--- src/rtl/teatris_sequenciador_jogadas.sv ---
// Play sequencer: the player must press the buttons in the order stored in a
// small sequence memory. Each play is a rising edge of the button vector; a
// play is judged one cycle after capture and reported with one-cycle pulses.
module teatris_sequenciador_jogadas #(
    parameter int N_BOTOES       = 4,
    parameter int PROFUNDIDADE   = 16,
    parameter int CICLOS_TIMEOUT = 5000,
    localparam int AW            = $clog2(PROFUNDIDADE)
) (
    input  logic                clock,
    input  logic                reset,
    input  logic [N_BOTOES-1:0] botoes,
    input  logic                iniciar,
    input  logic                modo_repete,
    input  logic [AW:0]         tamanho,
    input  logic                carga_en,
    input  logic [AW-1:0]       carga_end,
    input  logic [N_BOTOES-1:0] carga_dado,
    output logic                acertou,
    output logic                errou,
    output logic                timeout,
    output logic                fim_sequencia,
    output logic                ocupado,
    output logic [AW-1:0]       db_contagem,
    output logic [N_BOTOES-1:0] db_jogada,
    output logic [N_BOTOES-1:0] db_esperado,
    output logic [3:0]          db_erros,
    output logic [2:0]          db_estado
);

    localparam int          TW         = $clog2(CICLOS_TIMEOUT);
    localparam logic [TW-1:0] TIMER_FIM = TW'(CICLOS_TIMEOUT - 1);
    localparam logic [AW:0] TAM_MAX    = (AW+1)'(PROFUNDIDADE);
    localparam logic [AW:0] TAM_UM     = (AW+1)'(1);

    typedef enum logic [2:0] {
        OCIOSO  = 3'd0,
        ESPERA  = 3'd1,
        COMPARA = 3'd2,
        FIM     = 3'd3,
        ERRO    = 3'd4
    } estado_t;

    estado_t             estado, estado_nxt;
    logic [AW-1:0]       endereco, endereco_nxt;
    logic [TW-1:0]       timer, timer_nxt;
    logic [AW:0]         tam_reg, tam_nxt;
    logic [N_BOTOES-1:0] jogada_nxt;
    logic [N_BOTOES-1:0] botoes_ant;
    logic [3:0]          erros_nxt;
    logic                acertou_nxt, errou_nxt, timeout_nxt, fim_nxt;

    logic [N_BOTOES-1:0] mem [PROFUNDIDADE];

    logic tem_jogada;
    logic inicio_aceito;
    logic jogada_ok;
    logic ultimo;

    // Sequence memory: loadable only while idle.
    // NOTE: the memory array has no reset on purpose, so its contents survive a reset.
    always_ff @(posedge clock) begin
        if (carga_en && (estado == OCIOSO))
            mem[carga_end] <= carga_dado;
    end

    assign db_esperado = mem[endereco];
    assign tem_jogada  = (botoes != '0) && (botoes_ant == '0);
    assign jogada_ok   = (db_jogada == db_esperado) && (db_jogada != '0)
                         && ((db_jogada & (db_jogada - 1'b1)) == '0);
    assign ultimo      = ({1'b0, endereco} == (tam_reg - TAM_UM));
    assign inicio_aceito = iniciar && (tamanho != '0)
                         && ((estado == OCIOSO) || (estado == FIM) || (estado == ERRO));

    // Next-state and next-output logic for the play FSM.
    always_comb begin
        // NOTE: every target gets a default first so no path can infer a latch.
        estado_nxt   = estado;
        endereco_nxt = endereco;
        timer_nxt    = timer;
        tam_nxt      = tam_reg;
        jogada_nxt   = db_jogada;
        erros_nxt    = db_erros;
        acertou_nxt  = 1'b0;
        errou_nxt    = 1'b0;
        timeout_nxt  = 1'b0;
        fim_nxt      = 1'b0;

        case (estado)
            OCIOSO: ;
            ESPERA: begin
                timer_nxt = timer + 1'b1;
                if (tem_jogada) begin
                    // A play arriving on the expiry cycle still counts.
                    jogada_nxt = botoes;
                    estado_nxt = COMPARA;
                end else if (timer == TIMER_FIM) begin
                    timeout_nxt = 1'b1;
                    estado_nxt  = ERRO;
                    if (db_erros != 4'hF) erros_nxt = db_erros + 1'b1;
                end
            end
            COMPARA: begin
                if (jogada_ok) begin
                    acertou_nxt = 1'b1;
                    if (ultimo) begin
                        fim_nxt    = 1'b1;
                        estado_nxt = FIM;
                    end else begin
                        endereco_nxt = endereco + 1'b1;
                        timer_nxt    = '0;
                        estado_nxt   = ESPERA;
                    end
                end else begin
                    errou_nxt  = 1'b1;
                    estado_nxt = ERRO;
                    if (db_erros != 4'hF) erros_nxt = db_erros + 1'b1;
                end
            end
            FIM: ;
            ERRO: begin
                if (modo_repete) begin
                    timer_nxt  = '0;
                    estado_nxt = ESPERA;
                end
            end
            default: estado_nxt = OCIOSO;
        endcase

        // An accepted start overrides whatever the idle/end states would do.
        if (inicio_aceito) begin
            estado_nxt   = ESPERA;
            endereco_nxt = '0;
            timer_nxt    = '0;
            erros_nxt    = '0;
            tam_nxt      = (tamanho > TAM_MAX) ? TAM_MAX : tamanho;
        end
    end

    // State and registered-output update with asynchronous reset.
    always_ff @(posedge clock or posedge reset) begin
        if (reset) begin
            estado        <= OCIOSO;
            endereco      <= '0;
            timer         <= '0;
            tam_reg       <= '0;
            db_jogada     <= '0;
            botoes_ant    <= '0;
            db_erros      <= '0;
            acertou       <= 1'b0;
            errou         <= 1'b0;
            timeout       <= 1'b0;
            fim_sequencia <= 1'b0;
        end else begin
            estado        <= estado_nxt;
            endereco      <= endereco_nxt;
            timer         <= timer_nxt;
            tam_reg       <= tam_nxt;
            db_jogada     <= jogada_nxt;
            botoes_ant    <= botoes;
            db_erros      <= erros_nxt;
            acertou       <= acertou_nxt;
            errou         <= errou_nxt;
            timeout       <= timeout_nxt;
            fim_sequencia <= fim_nxt;
        end
    end

    assign ocupado     = (estado == ESPERA) || (estado == COMPARA);
    assign db_contagem = endereco;
    assign db_estado   = estado;

endmodule

--- config.mk ---
export PLATFORM = ihp-sg13g2
export DESIGN_NAME = teatris_sequenciador_jogadas
export DESIGN_NICKNAME = d
export VERILOG_FILES = /design/src/rtl/teatris_sequenciador_jogadas.sv
export SDC_FILE = /design/constraint.sdc
export NUM_CORES = 1
export LEC_CHECK = 0
export BUFFER_PORTS_ARGS = -buffer_cell sg13g2_buf_4
export CAP_MARGIN = 10
export CELL_PAD_IN_SITES_DETAIL_PLACEMENT = 1
export CELL_PAD_IN_SITES_GLOBAL_PLACEMENT = 1
export CORE_MARGIN = 17
export CORE_UTILIZATION = 45
export DETAILED_ROUTE_END_ITERATION = 16
export PLACE_DENSITY_LB_ADDON = 0.1
export SYNTH_ARGS = -nofsm -noshare
export SYNTH_HDL_FRONTEND = slang
export SYNTH_SLANG_ARGS = --single-unit
--- constraint.sdc ---
create_clock -name clock -period 2.7 [get_ports clock]
set_input_delay 0 -clock clock [delete_from_list [all_inputs] [get_ports clock]]
set_output_delay 0 -clock clock [all_outputs]
set_load 0.03 [all_outputs]
==> summary.md, run 1 <==
| Metric | Value |
|---|---|
| RSZ-0062 raised after global routing | `no` |
| Area contributors post-synth | `dfrbpq_1 (50%), mux2_1 (15%), mux4_1 (5.9%), nor2_1 (2.6%), o21ai_1 (2.4%)` |
| Clk Latency, worst-skew pair | `about 310 ps` |
| Tapcell count | `0` |
| Max Buffers Root-to-Sink | `2` |
| Slew @ Worst Pin | `421.3 ps` |
| Critical path class | `flip-flop to flip-flop` |
| Leakage Power | `646.5 nW` |
| Worst-path clk slew | `30 ps` |
| DR vias/cell | `6.243` |
| Hold path depth | `3` |
| Failing checks | `fanout limit` |
| Die height | `185.4 um` |
| Largest net degree at the start of global routing | `17` |
| Max_slew headroom | `83.20%` |
| N_diodes | `0` |
| Resize count post-CTS | `0` |
| PortBufs | `45` |
| Maximum vdd drop | `about 0.0025 V` |
| Status | `finished with violations` |
| Slowest cell on the critical path | `dfrbpq_1` |
| Cts bufs inserted | `17` |
| Worst setup path start | `db_contagem[0]` |
| Final setup viols | `0` |
| DRC marker count from the first detailed-route iteration | `265` |
| GPL Wtd Cong | `about 0.48` |
| Pre-antenna DRT Iters | `4` |
| Max reg flops | `64` |
| Max-fanout violation count | `1` |
| Worst path required time | `2890 ps` |
| Layout cell share with drive strength beyond 1 | `11.23%` |
| Crit-path cells | `buf_2 > mux4_1 > mux4_1 > xnor2_1 > o21ai_1 > buf_1 > or2_1 > o21ai_1 > mux2_1` |
| Post-Syn Area | `10320 um^2` |
| Critical Path Sink Type | `flip-flop` |
| Die area | `34390 um^2` |
| Layout net count | `676` |
| DRT antenna net count | `0` |
| Crit path largest cell delay | `between 300 and 400 ps` |
| Final hold vios | `0` |
| DRC | `0` |
| Metal4 wire len | `304 um` |
| Crit. path cell count | `9` |
| Drt wl/cell | `slightly below 30 um` |
| Syn. warnings | `1` |
| Sequential area share after synthesis | `49.84%` |
| Worst reg-to-reg path cell count | `9` |
| Area leader, netlist | `dfrbpq_1` |
| Clk sinks | `105` |
| Hold WS | `63.01 ps` |
| Area Overhead vs Synth | `17.98%` |
| Die width | `185.4 um` |
| Metal2 Routed Length | `around 11000 um` |
| Setup TNS | `0 ps` |
| Synthesized flop and latch total | `roughly 110` |
| Avg Inst Size Synth | `20.00 um^2` |
| CTS tree | `done` |
| Critical path peak fanout | `8` |
| Crit start category | `flip-flop` |
| Cells after Synth | `516` |
| Final HPWL DP | `15270 um` |
| Post-route minimum period | `about 2100 ps` |
| Rows | `39` |
| Synth Flop Type | `dfrbpq_1` |
| Worst Hold Launch | `carga_dado[3]` |
| Tcrit/Tclk final | `79.61%` |
| CP Buf/Inv Count | `2` |
| Via count | `between 4000 and 5000` |
| Grt total ovfl | `0` |
| GRT Total Usage | `8.060%` |
| First-pass GRT wire length | `31150 um` |
| Maxcap violations | `0` |
| Share of the synthesized area in the top cell type | `about 50%` |
| CTS Root Cell | `buf_8` |
| Worst slack, placed | `about 540 ps` |
| Yosys cell types | `40` |
| Type of the worst min-delay path | `primary input to flip-flop` |
| Reg-to-reg startpoint | `db_contagem[0]` |
| Initial antenna violation count | `0` |
| Vias in the first global route | `4552` |
| Top delay family on crit path | `multiplexers` |
| Clock Skew | `12.95 ps` |
| Upper clock frequency limit | `465.2 MHz` |
| WL final | `19530 um` |
| Slew Viols, Final | `0` |
| Starting Density | `46.45%` |
| Final Worst Setup Slack | `550.4 ps` |
| Boundary Pins | `46` |
| Total core area | `22220 um^2` |
| DR WL Metal3 | `8266 um` |
| CP Data Arrival Time | `approximately 2300 ps` |
| H-Tree Depth | `4` |
| Pwr dens | `500.2 nW/um^2` |
==> cell usage in the layout (no fill, tap or decap), types with 2 or more instances in the layout <==
cell and count:
a21o_1 7, a21oi_1 15, a221oi_1 9, a22oi_1 7, and2_1 9, and3_1 2
and4_1 3, buf_1 33, buf_16 16, buf_2 2, buf_4 45, dfrbpq_1 105
dlygate4sd3_1 13, inv_1 32, inv_2 2, mux2_1 84, mux2_2 2, mux4_1 16
nand2_1 24, nand2b_1 18, nand3_1 13, nand3b_1 4, nand4_1 8, nor2_1 37
nor2b_1 12, nor3_1 15, nor4_1 16, o21ai_1 27, or2_1 4, or3_1 2
or4_1 3, tiehi 64, xnor2_1 2
==> synth_stat cells (all sizes together) (2+ instances only) <==
| master | count |
|---|---|
| nor3 | 15 |
| nor2b | 12 |
| and3 | 2 |
| and2 | 9 |
| a21o | 8 |
| mux2 | 86 |
| nor4 | 16 |
| nand2 | 25 |
| o21ai | 27 |
| nor2 | 38 |
| mux4 | 16 |
| buf | 37 |
| dfrbpq | 105 |
| nand3 | 13 |
| nand3b | 4 |
| or2 | 4 |
| and4 | 3 |
| inv | 28 |
| or3 | 3 |
| a21oi | 16 |
| nand2b | 18 |
| nand4 | 8 |
| or4 | 3 |
| xnor2 | 2 |
| a221oi | 9 |
| a22oi | 7 |
==> worst paths after layout <==
path                                  to  slack (ps)
setup reg to reg             db_erros[0]         550
hold / removal                mem[11][3]          60
max in group asynchronous    db_erros[2]        1990
setup / recovery             db_erros[0]         550
hold reg to reg               mem[13][1]         320
min in group asynchronous  botoes_ant[1]          70
==> cell families after synthesis <==
kind of cell | count (synthesis) | synth area share, %
AOI/OAI and AO/OA | 67 | 6.837
xor gates and xnor gates | 3 | 0.4220
buffers and inverters | 65 | 6.523
DFF | 105 | 49.84
muxes | 102 | 21.06
other | 1 | 0.07033
and+or+nand+nor | 173 | 15.24
==> what timing repair did <==
item | in CTS | in global routing
endpoints found under the setup margin | 0 | 0
hold buffers | 13 | 0
setup buffers | 0 | 0
hold endpoints to repair | 23 | 0
==> layer usage <==
layer / global-route usage, % / vias up / part of all wire [%]
Metal5: 0 / - / 0
Metal4: 0.01302 / 0 / 1.6
Metal3: 12.14 / 54 / 42
Metal2: 21.04 / 1892 / 56
Metal1: - / 2168 / -
==> through the flow <==
stage	utilization (%)	instance area, um^2	total power, mW	std cells
after floorplan	-	10780	4.275	579
after global placement	50.30	11180	4.687	622
after detailed placement	50.30	11180	4.744	622
after CTS	54.80	12180	6.127	659
after global routing	54.80	12180	6.383	659
final	54.80	12180	6.091	659
==> power breakdown <==
part | switching [mW] | internal, mW
Combinational | 0.750 | 0.743
Sequential | 0.295 | 2.94
Clock | 0.467 | 0.896
==> cell type report <==
cell class | count | area (um^2)
Sequential cell | 105 | 5144
Fill cell | 1377 | 10040
Timing Repair Buffer | 93 | 1123
Tie cell | 64 | 464.5
Clock inverter | 7 | 38.10
Inverter | 28 | 161.5
Clock buffer | 17 | 749.3
Multi-Input combinational cell | 345 | 4496
==> tightest hold or removal path: stages <==
cell and delay (ps):
buf_4 60, buf_1 130, mux2_1 140
Power figures use the tool's default switching activity.
==> run 2, diff against run 1 <==
==> constraint.sdc (replaced) <==
create_clock -name clock -period 2.1 [get_ports clock]
set_input_delay 0 -clock clock [delete_from_list [all_inputs] [get_ports clock]]
set_output_delay 0 -clock clock [all_outputs]
set_load 0.03 [all_outputs]
==> run 2 against run 1 <==
Net effect: the flow still finishes with violations (fanout limit); via count rose by 2.8%; critical path depth rose by 2; utilization rose by 0.63 points; sequential power rose by 28%; wire length rose by 3.0%; power rose by 29%; global-route usage rose by 0.12 points; cell count rose by 1.5%; register-to-register slack got worse by 390 ps; first-iteration DRC count rose by 0.38%; largest power group unchanged; highest routed layer unchanged.
==> summary.md, run 2 (same netlist as run 1, synthesis figures left out) <==
| Metric | Value |
|---|---|
| Critical path peak fanout | `8 (unchanged)` |
| Post-route design area | `12320 um^2 (+1.1%)` |
| RSZ-0062 raised after global routing | `no` |
| Commonest non-fill, non-tap cell in the layout | `dfrbpq_1` |
| DRC marker count from the first detailed-route iteration | `266 (+0.38%)` |
| Tapcell count | `0 (unchanged)` |
| Pre-antenna DRT Iters | `4 (unchanged)` |
| First-pass GRT wire length | `31700 um (+1.8%)` |
| Max_slew headroom | `85.79% (+2.6 points)` |
| GRT Total Usage | `8.180% (+0.12 points)` |
| NetSw | `1.929 mW (+28%)` |
| Clock Skew | `18.56 ps (+5.609 ps)` |
| Power Total | `7.833 mW (+29%)` |
| Setup TNS | `0 ps (unchanged)` |
| Critical Path Sink Type | `flip-flop` |
| H-Tree Depth | `4 (unchanged)` |
| Status | `finished with violations` |
| Total core area | `22220 um^2 (unchanged)` |
| Final HPWL DP | `15620 um (+2.3%)` |
| Placed cell count | `627 (+0.80%)` |
| N_diodes | `0 (unchanged)` |
| Die height | `185.4 um (unchanged)` |
| Area after DPL | `11230 um^2 (+0.50%)` |
| Max Buffers Root-to-Sink | `2 (unchanged)` |
| Failing checks | `fanout limit` |
| Filler cell count | `1377 (unchanged)` |
| Setup repair bufs after CTS | `0 (unchanged)` |
| Type of the worst min-delay path | `primary input to flip-flop` |
| Crit start category | `flip-flop` |
| Clk sinks | `105 (unchanged)` |
| Upper clock frequency limit | `516.8 MHz (+11%)` |
| PortBufs | `45 (unchanged)` |
| Switching Fraction | `24.63% (-0.20 points)` |
| Most frequent cells in the layout | `dfrbpq_1 (104), mux2_1 (84), tiehi (64), buf_4 (45), nor2_1 (37)` |
| Die area | `34390 um^2 (unchanged)` |
| CTS Root Cell | `buf_8` |
| DR vias/cell | `6.324 (+1.3%)` |
| Pwr dens | `636.0 nW/um^2 (+27%)` |
| Final hold vios | `0 (unchanged)` |
| Boundary Pins | `46 (unchanged)` |
| CP Data Arrival Time | `2110 ps (-230 ps)` |
| Slew @ Worst Pin | `356.4 ps (-64.84 ps)` |
| Vias in the first global route | `4531 (-0.46%)` |
| Leakage Power | `642.0 nW (-0.69%)` |
| Flop pwr share | `53.0% (about the same)` |
| Via count | `4231 (+2.8%)` |
| Final Non-Filler Cells | `669 (+1.5%)` |
| Maxcap violations | `0 (unchanged)` |
| WL final | `20120 um (+3.0%)` |
| Clk Latency, worst-skew pair | `310 ps (about the same)` |
| Post-route minimum period | `1935 ps (-214.8 ps)` |
| FF+latch area | `5146 um^2 (about the same)` |
| Clock power share | `22.2% (-0.2 points)` |
| Maximum vdd drop | `0.008331 V (+240%)` |
| Die width | `185.4 um (unchanged)` |
| Slew Viols, Final | `0 (unchanged)` |
| Hold WS | `63.44 ps (+0.4282 ps)` |
| Max reg flops | `64 (unchanged)` |
| Max-fanout violation count | `1 (unchanged)` |
| Grt total ovfl | `0 (unchanged)` |
| Layout cell share with drive strength beyond 1 | `11.66% (+0.43 points)` |
| CTS tree | `done` |
| Layout net count | `686 (+1.5%)` |
| Critical path class | `flip-flop to flip-flop` |
| Rows | `39 (unchanged)` |
| Starting Density | `46.45% (unchanged)` |
| Initial antenna violation count | `0 (unchanged)` |
| GPL Wtd Cong | `0.4831 (+0.65%)` |
| Comb power frac | `24.8% (+0.3 points)` |
| Tcrit/Tclk final | `92.13% (+13 points)` |
| DRC | `0 (unchanged)` |
| DRT antenna net count | `0 (unchanged)` |
| Worst path required time | `2280 ps (-610 ps)` |
| Drt wl/cell | `30.07 um (+1.5%)` |
| Multi-input logic area | `4496 um^2 (unchanged)` |
| Final setup viols | `0 (unchanged)` |
| Largest net degree at the start of global routing | `17 (unchanged)` |
| Worst-path clk slew | `30 ps (about the same)` |
| Area Overhead vs Synth | `19.34%` |
| Pint | `5.903 mW (+29%)` |
| Cts bufs inserted | `17 (unchanged)` |
[run 2: changes by cell type in the layout (fill, tap and decap cells not counted)]
cell	delta
dfrbpq_2	+1
dfrbpq_1	-1
buf_8	+1
buf_2	+2
buf_1	+2
dlygate4sd3_1	+5
[run 2: timing repair]
item                                   4_1_cts  5_1_grt
hold buffers                                17        1
endpoints found under the hold margin       25        3
resized for setup                            0        1
setup endpoints to repair                    0       13
[run 2: power by group through the flow]
| stage | Combinational [mW] | Sequential (mW) | Clock (mW) |
|---|---|---|---|
| after floorplan | 1.40 | 4.10 | 0 |
| after global placement | 1.87 | 4.18 | 0 |
| after detailed placement | 1.92 | 4.19 | 0 |
| after CTS | 1.95 | 4.16 | 1.77 |
| after global routing | 2.15 | 4.22 | 1.84 |
| final | 1.94 | 4.15 | 1.74 |
[run 2: stage by stage]
stage          setup WS [ps]  utilization [%]
4_1_cts                79.79            55.35
6_report               165.2            55.43
3_5_place_dp           71.02            50.56
5_1_grt                6.061            55.43
2_1_floorplan          280.0                -
3_3_place_gp           157.4            50.56
[run 2: final cells by class]
cell class                      count  share of cell area [%]
Sequential cell                   105                   41.78
Multi-Input combinational cell    345                   36.51
Clock inverter                      7                  0.3094
Inverter                           28                   1.311
Timing Repair Buffer              103                   10.24
Tie cell                           64                   3.771
Clock buffer                       17                   6.084
[run 2: path summary, 6_finish.rpt]
| check | startpoint | endpoint | slack, ps | cells after the start |
|---|---|---|---|---|
| max | db_contagem[0] | timer[3] | 170 | 11 |
| max reg2reg | db_contagem[0] | timer[3] | 170 | 11 |
| max in group asynchronous | reset | db_contagem[2] | 1150 | 5 |
| min | carga_end[3] | mem[12][3] | 60 | 4 |
| min reg2reg | mem[8][0] | mem[8][0] | 320 | 1 |
| min in group asynchronous | reset | timer[6] | 410 | 3 |
[run 2: layer usage]
layer / wire length (um) / GRT usage (%)
Metal2: 11410 / 21.72
Metal3: 8344 / 12.04
Metal4: 364 / 0.01302
Metal5: 0 / 0
[run 2: critical path, stage by stage (launching register included)]
cell and delay [ps]:
dfrbpq_2 240, buf_8 130, buf_1 160, mux4_1 280, nand4_1 60, nand4_1 120
o21ai_1 190, buf_1 150, a21oi_1 60, a21o_1 150, buf_1 160, o21ai_1 110
==> run 3, diff against run 2 <==
--- a/config.mk
+++ b/config.mk
@@ -13,6 +13,7 @@
 export CORE_UTILIZATION = 45
 export DETAILED_ROUTE_END_ITERATION = 16
 export PLACE_DENSITY_LB_ADDON = 0.1
+export SETUP_SLACK_MARGIN = 0.5
 export SYNTH_ARGS = -nofsm -noshare
 export SYNTH_HDL_FRONTEND = slang
 export SYNTH_SLANG_ARGS = --single-unit
==> constraint.sdc (replaced) <==
create_clock -name clock -period 2.1 [get_ports clock]
set_input_delay 0.63 -clock clock [delete_from_list [all_inputs] [get_ports clock]]
set_output_delay 0.63 -clock clock [all_outputs]
set_load 0.03 [all_outputs]
==> run 3 against run 2 <==
Net effect: the flow still finishes with violations (fanout limit); hold slack better by 250 ps; setup slack better by 0.98 ps; flip-flop and latch count stayed put; highest routed layer unchanged.
==> summary.md, run 3 (same netlist as run 1, synthesis figures left out) <==
| Metric | Value |
|---|---|
| Total core area | `22220 um^2 (unchanged)` |
| Max reg flops | `64 (unchanged)` |
| Layout cell share with drive strength beyond 1 | `16.64% (+5.0 points)` |
| DRT antenna net count | `0 (unchanged)` |
| Initial antenna violation count | `0 (unchanged)` |
| CTS Root Cell | `buf_8` |
| DRC marker count from the first detailed-route iteration | `243 (-8.6%)` |
| Upper clock frequency limit | `517.1 MHz (about the same)` |
| Crit-path cells | `buf_4 > mux2_1 > mux4_1 > mux2_2 > buf_8` |
| Die height | `185.4 um (unchanged)` |
| Max_slew headroom | `85.13% (-0.65 points)` |
| CTS Hold Bufs | `0 (-17)` |
| Max-fanout violation count | `1 (unchanged)` |
| FF+latch area | `5153 um^2 (+0.14%)` |
| Slowest cell on the critical path | `mux4_1` |
| Clk sinks | `105 (unchanged)` |
| Cts bufs inserted | `17 (unchanged)` |
| PortBufs | `45 (unchanged)` |
| Die width | `185.4 um (unchanged)` |
| Max Buffers Root-to-Sink | `2 (unchanged)` |
| Tapcell count | `0 (unchanged)` |
| Worst-path clk slew | `30 ps (about the same)` |
| N_diodes | `0 (unchanged)` |
| Final setup viols | `0 (unchanged)` |
| DRC | `0 (unchanged)` |
| First-pass GRT wire length | `31100 um (-1.9%)` |
| Crit start category | `flip-flop` |
| Final HPWL DP | `15130 um (-3.2%)` |
| Leakage Power | `625.0 nW (-2.7%)` |
| Type of the worst min-delay path | `flip-flop to flip-flop` |
| Most frequent cells in the layout | `dfrbpq_1 (100), mux2_1 (83), tiehi (64), buf_1 (61), buf_4 (45)` |
| GRT Total Usage | `8.017% (-0.16 points)` |
| Maxcap violations | `0 (unchanged)` |
| Grt total ovfl | `0 (unchanged)` |
| H-Tree Depth | `4 (unchanged)` |
| RSZ-0062 raised after global routing | `yes` |
| Post-route minimum period | `1934 ps (-0.9850 ps)` |
| Power Total | `8.184 mW (+4.5%)` |
| DR vias/cell | `6.224 (-1.6%)` |
| Die area | `34390 um^2 (unchanged)` |
| Starting Density | `46.45% (unchanged)` |
| Status | `finished with violations` |
| Layout net count | `700 (+2.0%)` |
| Worst path required time | `1470 ps (-810 ps)` |
| Maximum vdd drop | `0.007224 V (-13%)` |
| Clock Skew | `6.138 ps (-12.42 ps)` |
| Critical path peak fanout | `5 (-3)` |
| GPL Wtd Cong | `0.4738 (-1.9%)` |
| Failing checks | `fanout limit` |
| Clk Latency, worst-skew pair | `300 ps (about the same)` |
| Vias in the first global route | `4479 (-1.1%)` |
| Area Overhead vs Synth | `22.91%` |
| Final hold vios | `0 (unchanged)` |
| CTS tree | `done` |
| Pre-antenna DRT Iters | `4 (unchanged)` |
| Filler cell count | `1357 (-1.5%)` |
| Critical path class | `flip-flop to output pin` |
| Hold WS | `317.0 ps (+253.6 ps)` |
| Multi-input logic area | `4578 um^2 (+1.8%)` |
| WL final | `19820 um (-1.5%)` |
| Pwr dens | `645.2 nW/um^2 (+1.4%)` |
| Fin util | `57.09% (+1.7 points)` |
| Critical Path Sink Type | `output pin` |
| Slew @ Worst Pin | `372.7 ps (+16.31 ps)` |
| Drt wl/cell | `28.68 um (-4.6%)` |
| Tcrit/Tclk final | `92.09% (about the same)` |
| CP Data Arrival Time | `1300 ps (-810 ps)` |
| Setup TNS | `0 ps (unchanged)` |
| Crit path largest cell delay | `230 ps (-50 ps)` |
| Slew Viols, Final | `0 (unchanged)` |
| Boundary Pins | `46 (unchanged)` |
| Via count | `4301 (+1.7%)` |
| Rows | `39 (unchanged)` |
| Largest net degree at the start of global routing | `17 (unchanged)` |
| Commonest non-fill, non-tap cell in the layout | `dfrbpq_1` |
## run 3: cell count changes in the layout (fill, tap and decap cells not counted), sizes merged
cell | previous run | this run
buf | 102 | 142
dlygate4sd3 | 18 | 0
## run 3: path summary, 6_finish.rpt
check / startpoint / endpoint / slack [ps] / cells after the start
setup / recovery: db_contagem[2] / db_esperado[0] / 170 / 5
hold / removal: mem[11][3] / mem[11][3] / 320 / 1
setup reg to reg: db_contagem[0] / timer[6] / 220 / 12
hold reg to reg: mem[11][3] / mem[11][3] / 320 / 1
max in group asynchronous: reset / tam_reg[1] / 990 / 4
min in group asynchronous: reset / db_jogada[0] / 650 / 2
## run 3: worst max-delay path, delay by kind of cell (launching register included)
kind | cells | cell delay [ps]
buf+inv | 2 | 220
flops | 1 | 220
mux | 3 | 570
## run 3: report_power, final
group          switching (mW)  internal [mW]
registers               0.363           3.78
logic                    1.06           1.17
clock network           0.610           1.19
## run 3: per-stage QoR
stage | cells | worst slack, ps | instance area [um^2]
after floorplan | 579 | 357.9 | 10800
after global placement | 627 | 163.3 | 11290
after detailed placement | 627 | 143.4 | 11290
after CTS | 679 | 130.5 | 12460
after global routing | 691 | 83.31 | 12680
final | 691 | 166.2 | 12680
## run 3: repair_timing
action | 4_1_cts | 5_1_grt
setup buffers | 20 | 12
pin swaps | 9 | 9
endpoints found under the setup margin | 31 | 80
resized for setup | 22 | 24
## run 3: area by class of cell
class                      count  area share [%]
multi-input combinational    345           36.09
tie                           64           3.662
sequential                   105           40.62
clock inverter                 7          0.3004
timing repair buffer         117           11.66
inverter                      28           1.302
clock buffer                  25           6.365
## run 3: per-layer routing
metal	vias to the layer above	part of all wire [%]	wire length [um]	track usage, %
Metal5	-	0	0	0
Metal4	0	2.1	423	0.1432
Metal3	78	40	7956	11.31
Metal2	2004	58	11440	21.78
Metal1	2219	-	-	-
